## src/rtl/barrel_pkg.sv

```systemverilog
// Shared constants and types for the barrel shifter result path.
package barrel_pkg;

  localparam int NIB_W = 4;

  typedef enum logic {
    DIR_LEFT  = 1'b0,
    DIR_RIGHT = 1'b1
  } dir_t;

  function automatic int len_w(input int nibbles);
    return $clog2(nibbles + 1);
  endfunction

  // Packed {word, dirs, len} record width for a given word size.
  function automatic int rec_w(input int nibbles);
    return NIB_W * nibbles + nibbles + $clog2(nibbles + 1);
  endfunction

endpackage

```

## src/rtl/barrel_word_fifo.sv

```systemverilog
// Synchronous word FIFO; head reads as zero while empty.
module barrel_word_fifo #(
  parameter int W     = 23,
  parameter int DEPTH = 2
) (
  input  logic         clk,
  input  logic         rst_n,
  input  logic         push,
  input  logic [W-1:0] din,
  input  logic         pop,
  output logic [W-1:0] dout,
  output logic         full,
  output logic         empty
);

  localparam int PW = (DEPTH > 1) ? $clog2(DEPTH) : 1;
  localparam int CW = $clog2(DEPTH + 1);

  logic [W-1:0]  mem [DEPTH];
  logic [PW-1:0] wr_ptr, rd_ptr;
  logic [CW-1:0] count;
  logic          do_push, do_pop;

  function automatic logic [PW-1:0] nxt(input logic [PW-1:0] p);
    return (p == PW'(DEPTH - 1)) ? '0 : p + PW'(1);
  endfunction

  assign full    = (count == CW'(DEPTH));
  assign empty   = (count == '0);
  assign do_push = push && !full;
  assign do_pop  = pop && !empty;
  assign dout    = empty ? '0 : mem[rd_ptr];

  always_ff @(posedge clk or negedge rst_n) begin
    if (!rst_n) begin
      wr_ptr <= '0;
      rd_ptr <= '0;
      count  <= '0;
    end else begin
      if (do_push) wr_ptr <= nxt(wr_ptr);
      if (do_pop)  rd_ptr <= nxt(rd_ptr);
      case ({do_push, do_pop})
        2'b10:   count <= count + CW'(1);
        2'b01:   count <= count - CW'(1);
        default: count <= count;
      endcase
    end
  end

  always_ff @(posedge clk) begin
    if (do_push) mem[wr_ptr] <= din;
  end

endmodule

```

## src/rtl/barrel_result_packer.sv

```systemverilog
// Packs shifter result nibbles into NIBBLES-wide words with early flush.
module barrel_result_packer
  import barrel_pkg::*;
#(
  parameter int NIBBLES = 4,
  parameter int DEPTH   = 2
) (
  input  logic                        clk,
  input  logic                        rst_n,
  input  logic                        in_valid,
  output logic                        in_ready,
  input  logic [NIB_W-1:0]            in_result,
  input  logic                        in_dir,
  input  logic                        flush_req,
  output logic                        flush_ack,
  output logic                        out_valid,
  input  logic                        out_ready,
  output logic [NIB_W*NIBBLES-1:0]    out_word,
  output logic [NIBBLES-1:0]          out_dirs,
  output logic [$clog2(NIBBLES+1)-1:0] out_len
);

  localparam int CW = $clog2(NIBBLES);
  localparam int LW = len_w(NIBBLES);
  localparam int RW = rec_w(NIBBLES);

  typedef struct packed {
    logic [NIBBLES-1:0][NIB_W-1:0] word;
    logic [NIBBLES-1:0]            dirs;
    logic [LW-1:0]                 len;
  } rec_t;

  logic [CW-1:0]                 cnt;
  logic [NIBBLES-1:0][NIB_W-1:0] slots, slots_nx;
  logic [NIBBLES-1:0]            dirs, dirs_nx;
  logic [LW-1:0]                 len_nx;
  logic                          full, empty, accept, closes;
  dir_t                          dir_in;
  rec_t                          push_rec, head_rec;

  assign dir_in    = dir_t'(in_dir);
  assign in_ready  = !full;
  assign flush_ack = flush_req && !full;
  assign accept    = in_valid && !full;

  // Next accumulator image includes this cycle's beat so a same-cycle flush captures it.
  always_comb begin
    slots_nx = slots;
    dirs_nx  = dirs;
    for (int i = 0; i < NIBBLES; i++) begin
      if (accept && cnt == CW'(i)) begin
        slots_nx[i] = in_result;
        dirs_nx[i]  = dir_in;
      end
    end
    len_nx = LW'(cnt) + LW'(accept);
  end

  assign closes = (accept && cnt == CW'(NIBBLES - 1)) || (flush_ack && len_nx != '0);

  always_comb begin
    push_rec.word = slots_nx;
    push_rec.dirs = dirs_nx;
    push_rec.len  = len_nx;
  end

  always_ff @(posedge clk or negedge rst_n) begin
    if (!rst_n) begin
      cnt   <= '0;
      slots <= '0;
      dirs  <= '0;
    end else if (closes) begin
      cnt   <= '0;
      slots <= '0;
      dirs  <= '0;
    end else if (accept) begin
      cnt   <= cnt + CW'(1);
      slots <= slots_nx;
      dirs  <= dirs_nx;
    end
  end

  barrel_word_fifo #(.W(RW), .DEPTH(DEPTH)) u_fifo (
    .clk   (clk),
    .rst_n (rst_n),
    .push  (closes),
    .din   (push_rec),
    .pop   (out_valid && out_ready),
    .dout  (head_rec),
    .full  (full),
    .empty (empty)
  );

  assign out_valid = !empty;
  assign out_word  = head_rec.word;
  assign out_dirs  = head_rec.dirs;
  assign out_len   = head_rec.len;

endmodule

```

## config.mk

```make
export PLATFORM = asap7
export DESIGN_NAME = barrel_result_packer
export DESIGN_NICKNAME = d
export VERILOG_FILES = /design/src/rtl/barrel_pkg.sv /design/src/rtl/barrel_word_fifo.sv /design/src/rtl/barrel_result_packer.sv
export SDC_FILE = /design/constraint.sdc
export NUM_CORES = 1
export LEC_CHECK = 0
export BUFFER_PORTS_ARGS = -buffer_cell BUFx4_ASAP7_75t_R
export CORE_MARGIN = 1
export CORE_UTILIZATION = 55
export CORNER = BC
export DETAILED_ROUTE_END_ITERATION = 8
export GPL_ROUTABILITY_DRIVEN = 0
export HOLD_SLACK_MARGIN = 6.0
export PLACE_DENSITY = 0.74
export SETUP_SLACK_MARGIN = 20.0
export SYNTH_ARGS = -nofsm -noshare
export SYNTH_HDL_FRONTEND = slang
export SYNTH_SLANG_ARGS = --single-unit
```

## constraint.sdc

```tcl
# times in ps, capacitances in fF
create_clock -name clk -period 440 [get_ports clk]
set_input_delay 22 -clock clk [delete_from_list [all_inputs] [get_ports clk]]
set_output_delay 22 -clock clk [all_outputs]
set_load 1 [all_outputs]
```

==> impl_table.tex, run 1 <==
\begin{tabular}{lr}
\hline
Metric & Value \\
\hline
\multicolumn{2}{l}{\textbf{Run status}} \\
\quad Run status & completed \\
\multicolumn{2}{l}{\textbf{Die}} \\
\quad Number of core rows & 35 \\
\quad Top-Level Pins & 36 \\
\quad Die outline width & $\sim$12 um \\
\quad Core footprint & slightly above 90 um\^{}2 \\
\quad Effective utilization at floorplan & between 50\% and 60\% \\
\quad Die Footprint & roughly 140 um\^{}2 \\
\quad Chip Height & 11.7 um \\
\multicolumn{2}{l}{\textbf{STA}} \\
\quad Setup violators final & 0 \\
\quad Final count of pins violating max slew & 0 \\
\quad Slew Limit Headroom & $\sim$61\% \\
\quad Clock Skews & between 4 and 5 ps \\
\quad TNS Setup & 0 ps \\
\quad Count of endpoints failing hold in the final timing report & 0 \\
\quad Final critical-path share of the clock period & between 60\% and 70\% \\
\quad Transition time at the pin with the least slew margin & around 130 ps \\
\quad Top achievable clock speed & roughly 3.5 GHz \\
\quad Final critical delay including setup and external delays & about 290 ps \\
\quad Hold\_ws & between 6 and 7 ps \\
\quad Fin worst setup slack & 154 ps \\
\quad Unrepaired setup endpoints after global routing & no \\
\multicolumn{2}{l}{\textbf{Job}} \\
\quad Max-cap violation count & 0 \\
\multicolumn{2}{l}{\textbf{CTS}} \\
\quad Root buffer selected by CTS & BUFx2\_ASAP7\_75t\_R \\
\quad Cts bufs inserted & 9 \\
\quad CTS tree & done \\
\quad Clock Path Buffers & 2 \\
\quad Quantity of gates resized following cts & 0 \\
\quad Clock latency on the worst-skew pair & just under 50 ps \\
\quad Clock input transition at the sequential cells of the worst setup and hold paths & between 30 and 40 ps \\
\quad Number of post-CTS setup repair buffers & 0 \\
\quad Sinks on Clock Net & 72 \\
\quad Htree depth & 3 \\
\multicolumn{2}{l}{\textbf{Place}} \\
\quad Cell count after placement & just under 500 \\
\quad Dpl ws & 162 ps \\
\quad Input/output buffers & 35 \\
\quad Detailed placement HPWL & around 600 um \\
\multicolumn{2}{l}{\textbf{Worst setup path}} \\
\quad CP arrival & approximately 330 ps \\
\quad Setup slack, reg-to-reg & $\sim$150 ps \\
\quad Critical path capture point type & register \\
\quad Worst Path Max Fanout & 28 \\
\quad Critical Path Source Type & register \\
\quad Critical path data required time & about 480 ps \\
\quad Worst reg-to-reg path cell count & 6 \\
\quad Startpoint of the worst register-to-register path & cnt[1] \\
\quad FF-to-FF End & u\_fifo.mem[1][10] \\
\quad Crit path kind & reg -> reg \\
\multicolumn{2}{l}{\textbf{Pwr}} \\
\quad Total power after layout & roughly 0.0014 W \\
\quad Leakage power & 32.3 nW \\
\quad Max IR drop VDD & around 6800 uV \\
\quad Power density over the cells & 23900 nW/um\^{}2 \\
\multicolumn{2}{l}{\textbf{Route}} \\
\quad Mean number of vias per cell & $\sim$6.6 \\
\quad Detailed-route wire length & 880 um \\
\quad WL M4 & 93 um \\
\quad Length of the first detailed-routing pass in iterations & 4 \\
\quad M3 WL post-DR & between 400 and 500 um \\
\quad Total vias in the final route & approximately 3400 \\
\quad WL M2 & between 300 and 400 um \\
\quad Remaining number of nets flagged by the antenna check after routing & 0 \\
\quad DRC violations left & 0 \\
\quad Iter 0 DRT Violations & roughly 120 \\
\quad Average detailed-routed wire length per instance & around 1.7 um \\
\multicolumn{2}{l}{\textbf{GRT}} \\
\quad Combined global-route utilization of all metal layers & 8.12\% \\
\quad GR Overflow Total & 0 \\
\quad Largest net degree at the start of global routing & 46 \\
\quad Global-route wire length before repair & 1430 um \\
\quad Number of global-route vias before repair & between 3000 and 4000 \\
\multicolumn{2}{l}{\textbf{Final layout}} \\
\quad Fraction of final layout cells sized beyond drive strength 1 & 37.6\% \\
\quad Leading cell type in the layout, fill and taps excluded & NAND2x1\_ASAP7\_75t\_R \\
\quad Post-synthesis to final-layout area growth & 14.2\% \\
\quad Most used cells in the layout excluding fill and tap cells & 74 x NAND2x1\_ASAP7\_75t\_R, 47 x OA21x2\_ASAP7\_75t\_R, 46 x DFFHQNx1\_ASAP7\_75t\_R \\
\quad Non-Filler Instances & 522 \\
\quad Sequential cell area & between 20 and 25 um\^{}2 \\
\quad Area used by multi-input combinational logic & around 23 um\^{}2 \\
\quad Filler Cell Count & 481 \\
\quad Number of nets in the final layout & 457 \\
\quad Diode insertion count for antenna repair & 0 \\
\multicolumn{2}{l}{\textbf{Synth}} \\
\quad Syn. warnings & 1 \\
\quad Gate Count Post-Synth & about 380 \\
\quad Number of distinct library cells after synthesis & 23 \\
\quad Avg Cell Area, Syn & 0.136 um\^{}2 \\
\quad Mapped Area & approximately 50 um\^{}2 \\
\quad Seq/Total Area, Yosys & 45.3\% \\
\quad Post-synthesis sequential element count & 72 \\
\multicolumn{2}{l}{\textbf{Min path}} \\
\quad Hold crit path type & in -> async \\
\hline
\end{tabular}
metrics by stage:
step	instance area, um^2	util (%)
after floorplan	52.5	-
after detailed placement	55.8	61.4
final	58.6	64.6
after global routing	58.6	64.6
after CTS	58.3	64.2
after global placement	55.8	61.4
per-layer routing:
layer / track usage (%) / vias to the layer above / share of wire [%]
M7: 0 / - / 0
M6: 0 / 0 / 0.23
M5: 2.51 / 3 / 2.8
M4: 2.81 / 28 / 11
M3: 14.8 / 200 / 46
M2: 19.9 / 1844 / 40
M1: - / 1370 / -
report_power, final:
| group | internal (W) | switching (W) |
|---|---|---|
| Sequential | 0.000418 | 0.0000905 |
| Combinational | 0.000438 | 0.000310 |
| Clock | 0.0000408 | 0.000103 |
| Total | 0.000897 | 0.000504 |
worst max path at each step:
stage,cells after the start,to,slack (ps),startpoint
6_report,6,u_fifo.mem[1][10],154,cnt[1]
5_1_grt,6,u_fifo.mem[1][10],149,cnt[1]
4_1_cts,6,u_fifo.mem[0][5],161,cnt[1]
3_5_place_dp,6,u_fifo.mem[0][9],162,cnt[1]
3_3_place_gp,6,u_fifo.mem[0][9],163,cnt[1]
2_1_floorplan,7,u_fifo.mem[1][10],247,cnt[0]
kinds of logic (layout without fill, tap and decap cells):
group	Yosys count	in the layout	share of synthesized area, %
buffers and inverters	67	116	9.03
XOR/XNOR	5	5	1.56
other	1	26	0.0852
AO/OA/AOI/OAI	122	122	24.8
AND/OR/NAND/NOR	111	111	19.2
flip-flops	72	72	45.3
flip-flops by register name, indices dropped and copies added, names as in the netlist:
register and count:
u_fifo.wr_ptr 1, cnt 2, slots 16, u_fifo.mem 46
u_fifo.rd_ptr 1, dirs 4, u_fifo.count 2
timing repair:
action                                 4_1_cts  5_1_grt
hold buffers                                14        4
endpoints found under the hold margin       40        5
setup endpoints to repair                    0        0
synth_stat cells:
| cell type | count | share of area (%) |
|---|---|---|
| OAI21x1_ASAP7_75t_R | 1 | 0.23 |
| AO221x1_ASAP7_75t_R | 2 | 0.57 |
| BUFx2_ASAP7_75t_R | 11 | 1.6 |
| OR2x6_ASAP7_75t_R | 1 | 0.34 |
| AND2x2_ASAP7_75t_R | 16 | 2.7 |
| AO21x1_ASAP7_75t_R | 29 | 4.9 |
| AND2x4_ASAP7_75t_R | 1 | 0.28 |
| BUFx3_ASAP7_75t_R | 4 | 0.68 |
| NAND2x1_ASAP7_75t_R | 74 | 13 |
| AO32x1_ASAP7_75t_R | 13 | 3.0 |
| OA211x2_ASAP7_75t_R | 27 | 6.1 |
| TIEHIx1_ASAP7_75t_R | 1 | 0.085 |
| BUFx12f_ASAP7_75t_R | 3 | 1.5 |
| OA21x2_ASAP7_75t_R | 47 | 9.3 |
| INVx1_ASAP7_75t_R | 43 | 3.7 |
| INVx4_ASAP7_75t_R | 1 | 0.17 |
| DFFHQNx1_ASAP7_75t_R | 46 | 26 |
| AND3x1_ASAP7_75t_R | 10 | 1.7 |
| DFFASRHQNx1_ASAP7_75t_R | 26 | 19 |
| AOI21x1_ASAP7_75t_R | 3 | 0.68 |
| BUFx6f_ASAP7_75t_R | 5 | 1.4 |
| XNOR2x2_ASAP7_75t_R | 5 | 1.6 |
| NOR2x1_ASAP7_75t_R | 9 | 1.5 |
critical path, stage by stage, from the launching register on:
cell,delay (ps)
DFFASRHQNx1_ASAP7_75t_R,79
AND2x4_ASAP7_75t_R,30
OR2x6_ASAP7_75t_R,21
AO221x1_ASAP7_75t_R,63
BUFx6f_ASAP7_75t_R,37
NAND2x1_ASAP7_75t_R,14
OA21x2_ASAP7_75t_R,17
cell type report:
| type | instances | share of cell area [%] |
|---|---|---|
| Timing Repair Buffer | 56 | 8.98 |
| Clock inverter | 7 | 1.52 |
| Tap cell | 70 | 3.48 |
| Tie cell | 26 | 1.94 |
| Clock buffer | 9 | 1.12 |
| Multi-Input combinational cell | 238 | 39.9 |
| Sequential cell | 72 | 39.7 |
| Inverter | 44 | 3.36 |
(Power assumes the default switching activity.)
==> run 2, diff against run 1 <==
==> constraint.sdc (replaced) <==
# times in ps, capacitances in fF
create_clock -name clk -period 265 [get_ports clk]
set_input_delay 13.25 -clock clk [delete_from_list [all_inputs] [get_ports clk]]
set_output_delay 13.25 -clock clk [all_outputs]
set_load 1 [all_outputs]
==> impl_table.tex, run 2 (synthesis results as in run 1) <==
\begin{tabular}{lr}
\hline
Metric & Value \\
\hline
\multicolumn{2}{l}{\textbf{Run status}} \\
\quad Run status & completed \\
\multicolumn{2}{l}{\textbf{Route}} \\
\quad Mean number of vias per cell & about 6.6 \\
\quad M3 WL post-DR & 410 um \\
\quad Iter 0 DRT Violations & 64 \\
\quad Total vias in the final route & about 3500 \\
\quad Detailed-route wire length & $\sim$900 um \\
\quad Length of the first detailed-routing pass in iterations & 3 \\
\quad DRC violations left & 0 \\
\quad WL M2 & 366 um \\
\quad Remaining number of nets flagged by the antenna check after routing & 0 \\
\quad WL M4 & $\sim$80 um \\
\quad Average detailed-routed wire length per instance & around 1.7 um \\
\multicolumn{2}{l}{\textbf{Min path}} \\
\quad Terminating pin of the worst hold path & u\_fifo.count[1] \\
\quad Worst min-delay path startpoint & out\_ready \\
\quad Hold crit path type & in -> reg \\
\quad Hold Path Stages & 5 \\
\multicolumn{2}{l}{\textbf{STA}} \\
\quad TNS Setup & 0 ps \\
\quad Clock Skews & 4.96 ps \\
\quad Unrepaired setup endpoints after global routing & no \\
\quad Transition time at the pin with the least slew margin & just over 80 ps \\
\quad Final critical-path share of the clock period & around nine tenths \\
\quad Setup violators final & 0 \\
\quad Slew Limit Headroom & between 70\% and 80\% \\
\quad Hold\_ws & between 9 and 10 ps \\
\quad Final count of pins violating max slew & 0 \\
\quad Count of endpoints failing hold in the final timing report & 0 \\
\quad Top achievable clock speed & 4.29 GHz \\
\quad Final critical delay including setup and external delays & 233 ps \\
\multicolumn{2}{l}{\textbf{Final layout}} \\
\quad Leading cell type in the layout, fill and taps excluded & NAND2x1\_ASAP7\_75t\_R \\
\quad Post-synthesis to final-layout area growth & 15.6\% \\
\quad Register bank with the most flops & u\_fifo.mem \\
\quad Fraction of final layout cells sized beyond drive strength 1 & about two fifths \\
\quad Largest register FFs & 46 \\
\quad Number of nets in the final layout & between 400 and 500 \\
\quad Diode insertion count for antenna repair & 0 \\
\quad Most used cells in the layout excluding fill and tap cells & 73 x NAND2x1\_ASAP7\_75t\_R, 47 x OA21x2\_ASAP7\_75t\_R, 46 x DFFHQNx1\_ASAP7\_75t\_R \\
\quad Final core occ & between 60\% and 70\% \\
\quad Final non-filler cell area & $\sim$59 um\^{}2 \\
\quad Biggest registers after layout & u\_fifo.mem (46), slots (16), dirs (4) \\
\multicolumn{2}{l}{\textbf{Worst setup path}} \\
\quad Count of buffer and inverter cells on the critical path & 2 \\
\quad Critical path data required time & roughly 250 ps \\
\quad Critical Path Source Type & register \\
\quad Worst reg-to-reg path cell count & 6 \\
\quad Setup slack, reg-to-reg & between 40 and 50 ps \\
\quad CP arrival & around 220 ps \\
\quad Worst Path Max Fanout & 14 \\
\quad Crit path kind & reg -> out \\
\quad CP max stage cell & DFFASRHQNx1\_ASAP7\_75t\_R \\
\quad Startpoint of the worst register-to-register path & cnt[0] \\
\quad Delay contributed by the slowest stage of the critical path & just under 80 ps \\
\quad Cell-by-cell trace of the critical path & BUFx3 -> NAND2x1 -> OA211x2 -> BUFx4 \\
\quad Cell type group with the largest total delay on the critical path & flip-flops \\
\quad FF-to-FF End & u\_fifo.mem[1][9] \\
\quad Critical path capture point type & output port \\
\multicolumn{2}{l}{\textbf{CTS}} \\
\quad Number of post-CTS setup repair buffers & 0 \\
\quad CTS tree & done \\
\quad Root buffer selected by CTS & BUFx2\_ASAP7\_75t\_R \\
\quad Sinks on Clock Net & slightly above 70 \\
\quad Clock input transition at the sequential cells of the worst setup and hold paths & 30 ps \\
\quad Clock Path Buffers & 2 \\
\quad Clock latency on the worst-skew pair & 48 ps \\
\quad Cts bufs inserted & 9 \\
\quad Htree depth & 3 \\
\multicolumn{2}{l}{\textbf{Place}} \\
\quad Instance area at placement & $\sim$56 um\^{}2 \\
\quad Detailed placement HPWL & $\sim$650 um \\
\quad Input/output buffers & 35 \\
\multicolumn{2}{l}{\textbf{GRT}} \\
\quad GR Overflow Total & 0 \\
\quad Number of global-route vias before repair & between 3000 and 4000 \\
\quad Global-route wire length before repair & between 1000 and 1500 um \\
\quad Largest net degree at the start of global routing & 27 \\
\quad Combined global-route utilization of all metal layers & under 10\% \\
\multicolumn{2}{l}{\textbf{Pwr}} \\
\quad Max IR drop VDD & 12400 uV \\
\quad Power density over the cells & between 40000 and 50000 nW/um\^{}2 \\
\quad Clk pwr share & roughly an eighth \\
\quad Portion of total power attributed to combinational logic & $\sim$53\% \\
\quad NetSw & 0.000836 W \\
\quad Cell internal power dissipation & $\sim$0.0016 W \\
\quad Share of total power in sequential cells & a little over a third \\
\quad Leakage power & 33.6 nW \\
\quad Switching share of power & between 30\% and 40\% \\
\multicolumn{2}{l}{\textbf{Die}} \\
\quad Number of core rows & 35 \\
\quad Chip Height & around 12 um \\
\quad Top-Level Pins & 36 \\
\quad Effective utilization at floorplan & between 50\% and 60\% \\
\quad Core footprint & 90.8 um\^{}2 \\
\quad Die Footprint & between 100 and 150 um\^{}2 \\
\quad Die outline width & 11.7 um \\
\multicolumn{2}{l}{\textbf{Job}} \\
\quad Max-cap violation count & 0 \\
\hline
\end{tabular}
## run 2: cell types whose count changed in the layout (fill, tap and decap cells not counted), sizes merged
cell and delta:
INV -1, CKINVDC -1, BUF +6
## run 2: power by group through the flow
stage | Sequential, W | Combinational, W | Clock (W)
after floorplan | 0.000840 | 0.00103 | 0
after global placement | 0.000863 | 0.00125 | 0
after detailed placement | 0.000863 | 0.00126 | 0
after CTS | 0.000851 | 0.00127 | 0.000281
after global routing | 0.000862 | 0.00132 | 0.000293
final | 0.000850 | 0.00126 | 0.000279
## run 2: worst register-to-register path: stages, from the launching register on
cell	delay, ps
DFFASRHQNx1_ASAP7_75t_R	62
AND2x4_ASAP7_75t_R	24
OR2x6_ASAP7_75t_R	20
AO221x1_ASAP7_75t_R	47
BUFx6f_ASAP7_75t_R	30
NAND2x1_ASAP7_75t_R	13
OA21x2_ASAP7_75t_R	16
## run 2: worst max path at each step
stage	startpoint	to	slack (ps)	cells after the start
2_1_floorplan	cnt[0]	u_fifo.mem[1][10]	72	7
6_report	u_fifo.rd_ptr	out_dirs[3]	32	4
4_1_cts	u_fifo.rd_ptr	out_dirs[3]	33	4
3_5_place_dp	cnt[0]	u_fifo.mem[1][6]	48	6
3_3_place_gp	cnt[0]	u_fifo.mem[1][8]	51	6
5_1_grt	u_fifo.rd_ptr	out_len[2]	24	4
## run 2: cell type report
class,count,area [um^2]
timing repair buffer,60,5.86
inverter,44,1.97
fill,497,31.4
clock buffer,11,1.21
sequential,72,23.3
tap,70,2.04
clock inverter,5,0.437
multi-input combinational,238,23.5
tie,26,1.14
## run 2: stage by stage
stage          setup WS [ps]  cells  total power [W]
2_1_floorplan           72.1    403          0.00187
6_report                31.7    526          0.00239
3_5_place_dp            47.8    493          0.00212
3_3_place_gp            50.9    493          0.00211
5_1_grt                 24.3    526          0.00247
4_1_cts                 32.8    526          0.00240
## run 2: repair_timing
item / 4_1_cts / 5_1_grt
hold buffers: 17 / 0
endpoints found under the hold margin: 53 / 0
resized for setup: 1 / 0
setup endpoints to repair: 23 / 0
## run 2: layer usage
layer	track usage, %	share of wire (%)	vias up
M5	2.54	2.8	0
M6	0	0	0
M1	-	-	1378
M4	2.25	9.1	32
M7	0	0	-
M2	20.2	41	1868
M3	15.3	46	184
==> run 3, diff against run 2 <==
--- a/config.mk
+++ b/config.mk
@@ -5,6 +5,7 @@
 export SDC_FILE = /design/constraint.sdc
 export NUM_CORES = 1
 export LEC_CHECK = 0
+export ABC_AREA = 1
 export BUFFER_PORTS_ARGS = -buffer_cell BUFx4_ASAP7_75t_R
 export CORE_MARGIN = 1
 export CORE_UTILIZATION = 55
@@ -12,7 +13,7 @@
 export DETAILED_ROUTE_END_ITERATION = 8
 export GPL_ROUTABILITY_DRIVEN = 0
 export HOLD_SLACK_MARGIN = 6.0
-export PLACE_DENSITY = 0.74
+export PLACE_DENSITY = 0.84
 export SETUP_SLACK_MARGIN = 20.0
 export SYNTH_ARGS = -nofsm -noshare
 export SYNTH_HDL_FRONTEND = slang
==> impl_table.tex, run 3 <==
\begin{tabular}{lr}
\hline
Metric & Value \\
\hline
\multicolumn{2}{l}{\textbf{Synth}} \\
\quad Dominant cell by count in the synthesized netlist & AOI21x1\_ASAP7\_75t\_R \\
\quad Number of distinct library cells after synthesis & 24 \\
\quad Mapped Area & about 53 um\^{}2 \\
\quad Avg Cell Area, Syn & about 0.14 um\^{}2 \\
\quad Top post-synthesis cells by area & DFFHQNx1\_ASAP7\_75t\_R 25\%, AOI21x1\_ASAP7\_75t\_R 20\%, DFFASRHQNx1\_ASAP7\_75t\_R 19\%, OA21x2\_ASAP7\_75t\_R 8.1\%, NOR2x1\_ASAP7\_75t\_R 7.9\% \\
\quad Most used flip-flop cell after synthesis & DFFHQNx1\_ASAP7\_75t\_R \\
\quad Top post-synthesis cells by count & 90 x AOI21x1\_ASAP7\_75t\_R, 55 x INVx1\_ASAP7\_75t\_R, 48 x NOR2x1\_ASAP7\_75t\_R \\
\quad Cell taking the most area after synthesis & DFFHQNx1\_ASAP7\_75t\_R \\
\quad Portion of synthesized cell area occupied by the leading cell type & 25.4\% \\
\quad Syn. warnings & 1 \\
\quad Post-synthesis sequential element count & $\sim$70 \\
\quad Gate Count Post-Synth & 386 \\
\quad Seq/Total Area, Yosys & approximately 44\% \\
\quad Share of synthesized registers carrying an async set or reset & 36.1\% \\
\multicolumn{2}{l}{\textbf{STA}} \\
\quad Final critical delay including setup and external delays & 236 ps \\
\quad Setup violators final & 0 \\
\quad Transition time at the pin with the least slew margin & 133 ps \\
\quad Final count of pins violating max slew & 0 \\
\quad Top achievable clock speed & 4.24 GHz \\
\quad Fin worst setup slack & around 29 ps \\
\quad Slew Limit Headroom & about 59\% \\
\quad Clock Skews & around 4.0 ps \\
\quad Final critical-path share of the clock period & between 80\% and 90\% \\
\quad Unrepaired setup endpoints after global routing & no \\
\quad TNS Setup & 0 ps \\
\quad Count of endpoints failing hold in the final timing report & 0 \\
\multicolumn{2}{l}{\textbf{Worst setup path}} \\
\quad Critical path capture point type & register \\
\quad Crit path kind & reg -> reg \\
\quad Setup slack, reg-to-reg & 29 ps \\
\quad Critical Path Source Type & register \\
\quad CP arrival & between 200 and 300 ps \\
\quad Worst reg-to-reg path cell count & 7 \\
\quad Startpoint of the worst register-to-register path & u\_fifo.count[0] \\
\quad Worst Path Max Fanout & 23 \\
\quad Critical path data required time & 299 ps \\
\quad FF-to-FF End & u\_fifo.mem[1][13] \\
\multicolumn{2}{l}{\textbf{Place}} \\
\quad Detailed placement HPWL & 630 um \\
\quad Input/output buffers & 35 \\
\quad Instance area at placement & slightly below 60 um\^{}2 \\
\quad Dpl ws & roughly 31 ps \\
\multicolumn{2}{l}{\textbf{Pwr}} \\
\quad Switching share of power & roughly two fifths \\
\quad Portion of total power attributed to combinational logic & between 50\% and 60\% \\
\quad Share of total power in sequential cells & between 30\% and 40\% \\
\quad Total power after layout & between 0.002 and 0.003 W \\
\quad Max IR drop VDD & $\sim$12000 uV \\
\quad Power density over the cells & 43200 nW/um\^{}2 \\
\quad Leakage power & approximately 28 nW \\
\quad NetSw & 0.00108 W \\
\quad Clk pwr share & 8.7\% \\
\quad Cell internal power dissipation & roughly 0.0015 W \\
\multicolumn{2}{l}{\textbf{Final layout}} \\
\quad Post-synthesis to final-layout area growth & 14.9\% \\
\quad Biggest registers after layout & u\_fifo.mem (46), slots (16), dirs (4) \\
\quad Sequential cell area & between 20 and 25 um\^{}2 \\
\quad Area used by multi-input combinational logic & around 25 um\^{}2 \\
\quad Filler Cell Count & approximately 490 \\
\quad Diode insertion count for antenna repair & 0 \\
\quad Leading cell type in the layout, fill and taps excluded & AOI21x1\_ASAP7\_75t\_R \\
\quad Register bank with the most flops & u\_fifo.mem \\
\quad Fraction of final layout cells sized beyond drive strength 1 & between 20\% and 30\% \\
\quad Final non-filler cell area & $\sim$60 um\^{}2 \\
\quad Largest register FFs & 46 \\
\quad Most used cells in the layout excluding fill and tap cells & 90 x AOI21x1\_ASAP7\_75t\_R, 55 x INVx1\_ASAP7\_75t\_R, 48 x NOR2x1\_ASAP7\_75t\_R \\
\quad Number of nets in the final layout & roughly 470 \\
\multicolumn{2}{l}{\textbf{Route}} \\
\quad WL M4 & 79 um \\
\quad Length of the first detailed-routing pass in iterations & 3 \\
\quad WL M2 & roughly 330 um \\
\quad M3 WL post-DR & between 400 and 500 um \\
\quad Detailed-route wire length & about 860 um \\
\quad Total vias in the final route & 3404 \\
\quad DRC violations left & 0 \\
\quad Remaining number of nets flagged by the antenna check after routing & 0 \\
\quad Mean number of vias per cell & around 6.4 \\
\quad Iter 0 DRT Violations & 88 \\
\quad Average detailed-routed wire length per instance & between 1.5 and 2 um \\
\multicolumn{2}{l}{\textbf{Die}} \\
\quad Effective utilization at floorplan & 55.6\% \\
\quad Die outline width & $\sim$12 um \\
\quad Top-Level Pins & 36 \\
\quad Chip Height & 11.8 um \\
\quad Core footprint & 95.0 um\^{}2 \\
\quad Die Footprint & approximately 140 um\^{}2 \\
\quad Number of core rows & 36 \\
\multicolumn{2}{l}{\textbf{CTS}} \\
\quad Clock latency on the worst-skew pair & about 45 ps \\
\quad CTS tree & done \\
\quad Clock Path Buffers & 2 \\
\quad Root buffer selected by CTS & BUFx2\_ASAP7\_75t\_R \\
\quad Htree depth & 3 \\
\quad Sinks on Clock Net & 72 \\
\quad Cts bufs inserted & 9 \\
\quad Clock input transition at the sequential cells of the worst setup and hold paths & 26 ps \\
\multicolumn{2}{l}{\textbf{Run status}} \\
\quad Run status & completed \\
\multicolumn{2}{l}{\textbf{Job}} \\
\quad Max-cap violation count & 0 \\
\multicolumn{2}{l}{\textbf{Min path}} \\
\quad Hold crit path type & in -> async \\
\multicolumn{2}{l}{\textbf{GRT}} \\
\quad Largest net degree at the start of global routing & 27 \\
\quad Number of global-route vias before repair & about 3100 \\
\quad Combined global-route utilization of all metal layers & under 10\% \\
\quad Global-route wire length before repair & 1420 um \\
\quad GR Overflow Total & 0 \\
\hline
\end{tabular}
-- run 3: cell count changes in the layout (fill, tap and decap cells not counted), moves of 8 or more --
cell,before,now
AOI21x1_ASAP7_75t_R,3,90
NAND2x1_ASAP7_75t_R,73,6
NOR2x1_ASAP7_75t_R,9,48
OA211x2_ASAP7_75t_R,27,2
AND2x2_ASAP7_75t_R,16,1
AO32x1_ASAP7_75t_R,13,0
INVx1_ASAP7_75t_R,43,55
AND3x1_ASAP7_75t_R,10,1
OAI21x1_ASAP7_75t_R,1,9
-- run 3: routing by layer --
layer / part of all wire (%) / up-vias / global-route usage [%]
M5: 3.5 / 0 / 2.95
M3: 49 / 161 / 15.6
M7: 0 / - / 0
M6: 0 / 0 / 0
M1: - / 1368 / -
M2: 39 / 1845 / 18.7
M4: 9.2 / 30 / 1.74
-- run 3: worst max-delay path by stage --
stage / startpoint / slack, ps / to / cells past startpoint
3_5_place_dp: u_fifo.count[0] / 31 / u_fifo.mem[1][4] / 7
3_3_place_gp: u_fifo.count[0] / 37 / u_fifo.mem[0][8] / 7
4_1_cts: u_fifo.count[0] / 22 / out_word[3] / 6
5_1_grt: u_fifo.count[0] / 21 / out_word[2] / 6
6_report: u_fifo.count[0] / 29 / u_fifo.mem[1][13] / 7
2_1_floorplan: u_fifo.count[0] / 38 / u_fifo.mem[1][1] / 7
-- run 3: worst max-delay path, stage by stage (launching register included) --
cell	delay (ps)
DFFASRHQNx1_ASAP7_75t_R	56
INVx2_ASAP7_75t_R	8
OAI21x1_ASAP7_75t_R	25
NOR3x1_ASAP7_75t_R	36
AOI21x1_ASAP7_75t_R	39
NOR2x2_ASAP7_75t_R	13
BUFx6f_ASAP7_75t_R	23
AOI21x1_ASAP7_75t_R	12
-- run 3: power by group through the flow --
stage / combinational (W) / sequential (W) / clock (W)
3_5_place_dp: 0.00156 / 0.000842 / 0
3_3_place_gp: 0.00155 / 0.000839 / 0
6_report: 0.00157 / 0.000822 / 0.000229
4_1_cts: 0.00157 / 0.000825 / 0.000231
5_1_grt: 0.00165 / 0.000831 / 0.000241
2_1_floorplan: 0.00131 / 0.000827 / 0
-- run 3: layout make-up --
cell class	instances	share of cell area, %
Clock buffer	14	1.90
Sequential cell	72	38.3
Multi-Input combinational cell	232	40.5
Tap cell	72	3.46
Timing Repair Buffer	61	9.54
Inverter	56	4.06
Tie cell	26	1.87
Clock inverter	2	0.288
-- run 3: cells by family (layout without fill, tap and decap cells) --
group / count (synthesis) / after routing / synth area share [%]
DFF: 72 / 72 / 44.0
AOI/OAI and AO/OA: 165 / 165 / 34.1
buffers and inverters: 81 / 133 / 9.30
and+or+nand+nor: 62 / 62 / 11.0
other: 1 / 26 / 0.0828
xor gates and xnor gates: 5 / 5 / 1.52
-- run 3: stage by stage --
step	util [%]	std cells	hold slack (ps)
2_1_floorplan	-	411	-3.65
3_3_place_gp	61.2	503	21.7
3_5_place_dp	61.2	503	21.5
4_1_cts	63.7	533	12.9
5_1_grt	63.9	535	13.6
6_report	63.9	535	13.1
-- run 3: repair_timing --
item / 4_1_cts / 5_1_grt
endpoints found under the setup margin: 0 / 50
setup buffers: 0 / 2
endpoints found under the hold margin: 43 / 0
resized for setup: 0 / 1
hold buffers: 14 / 0
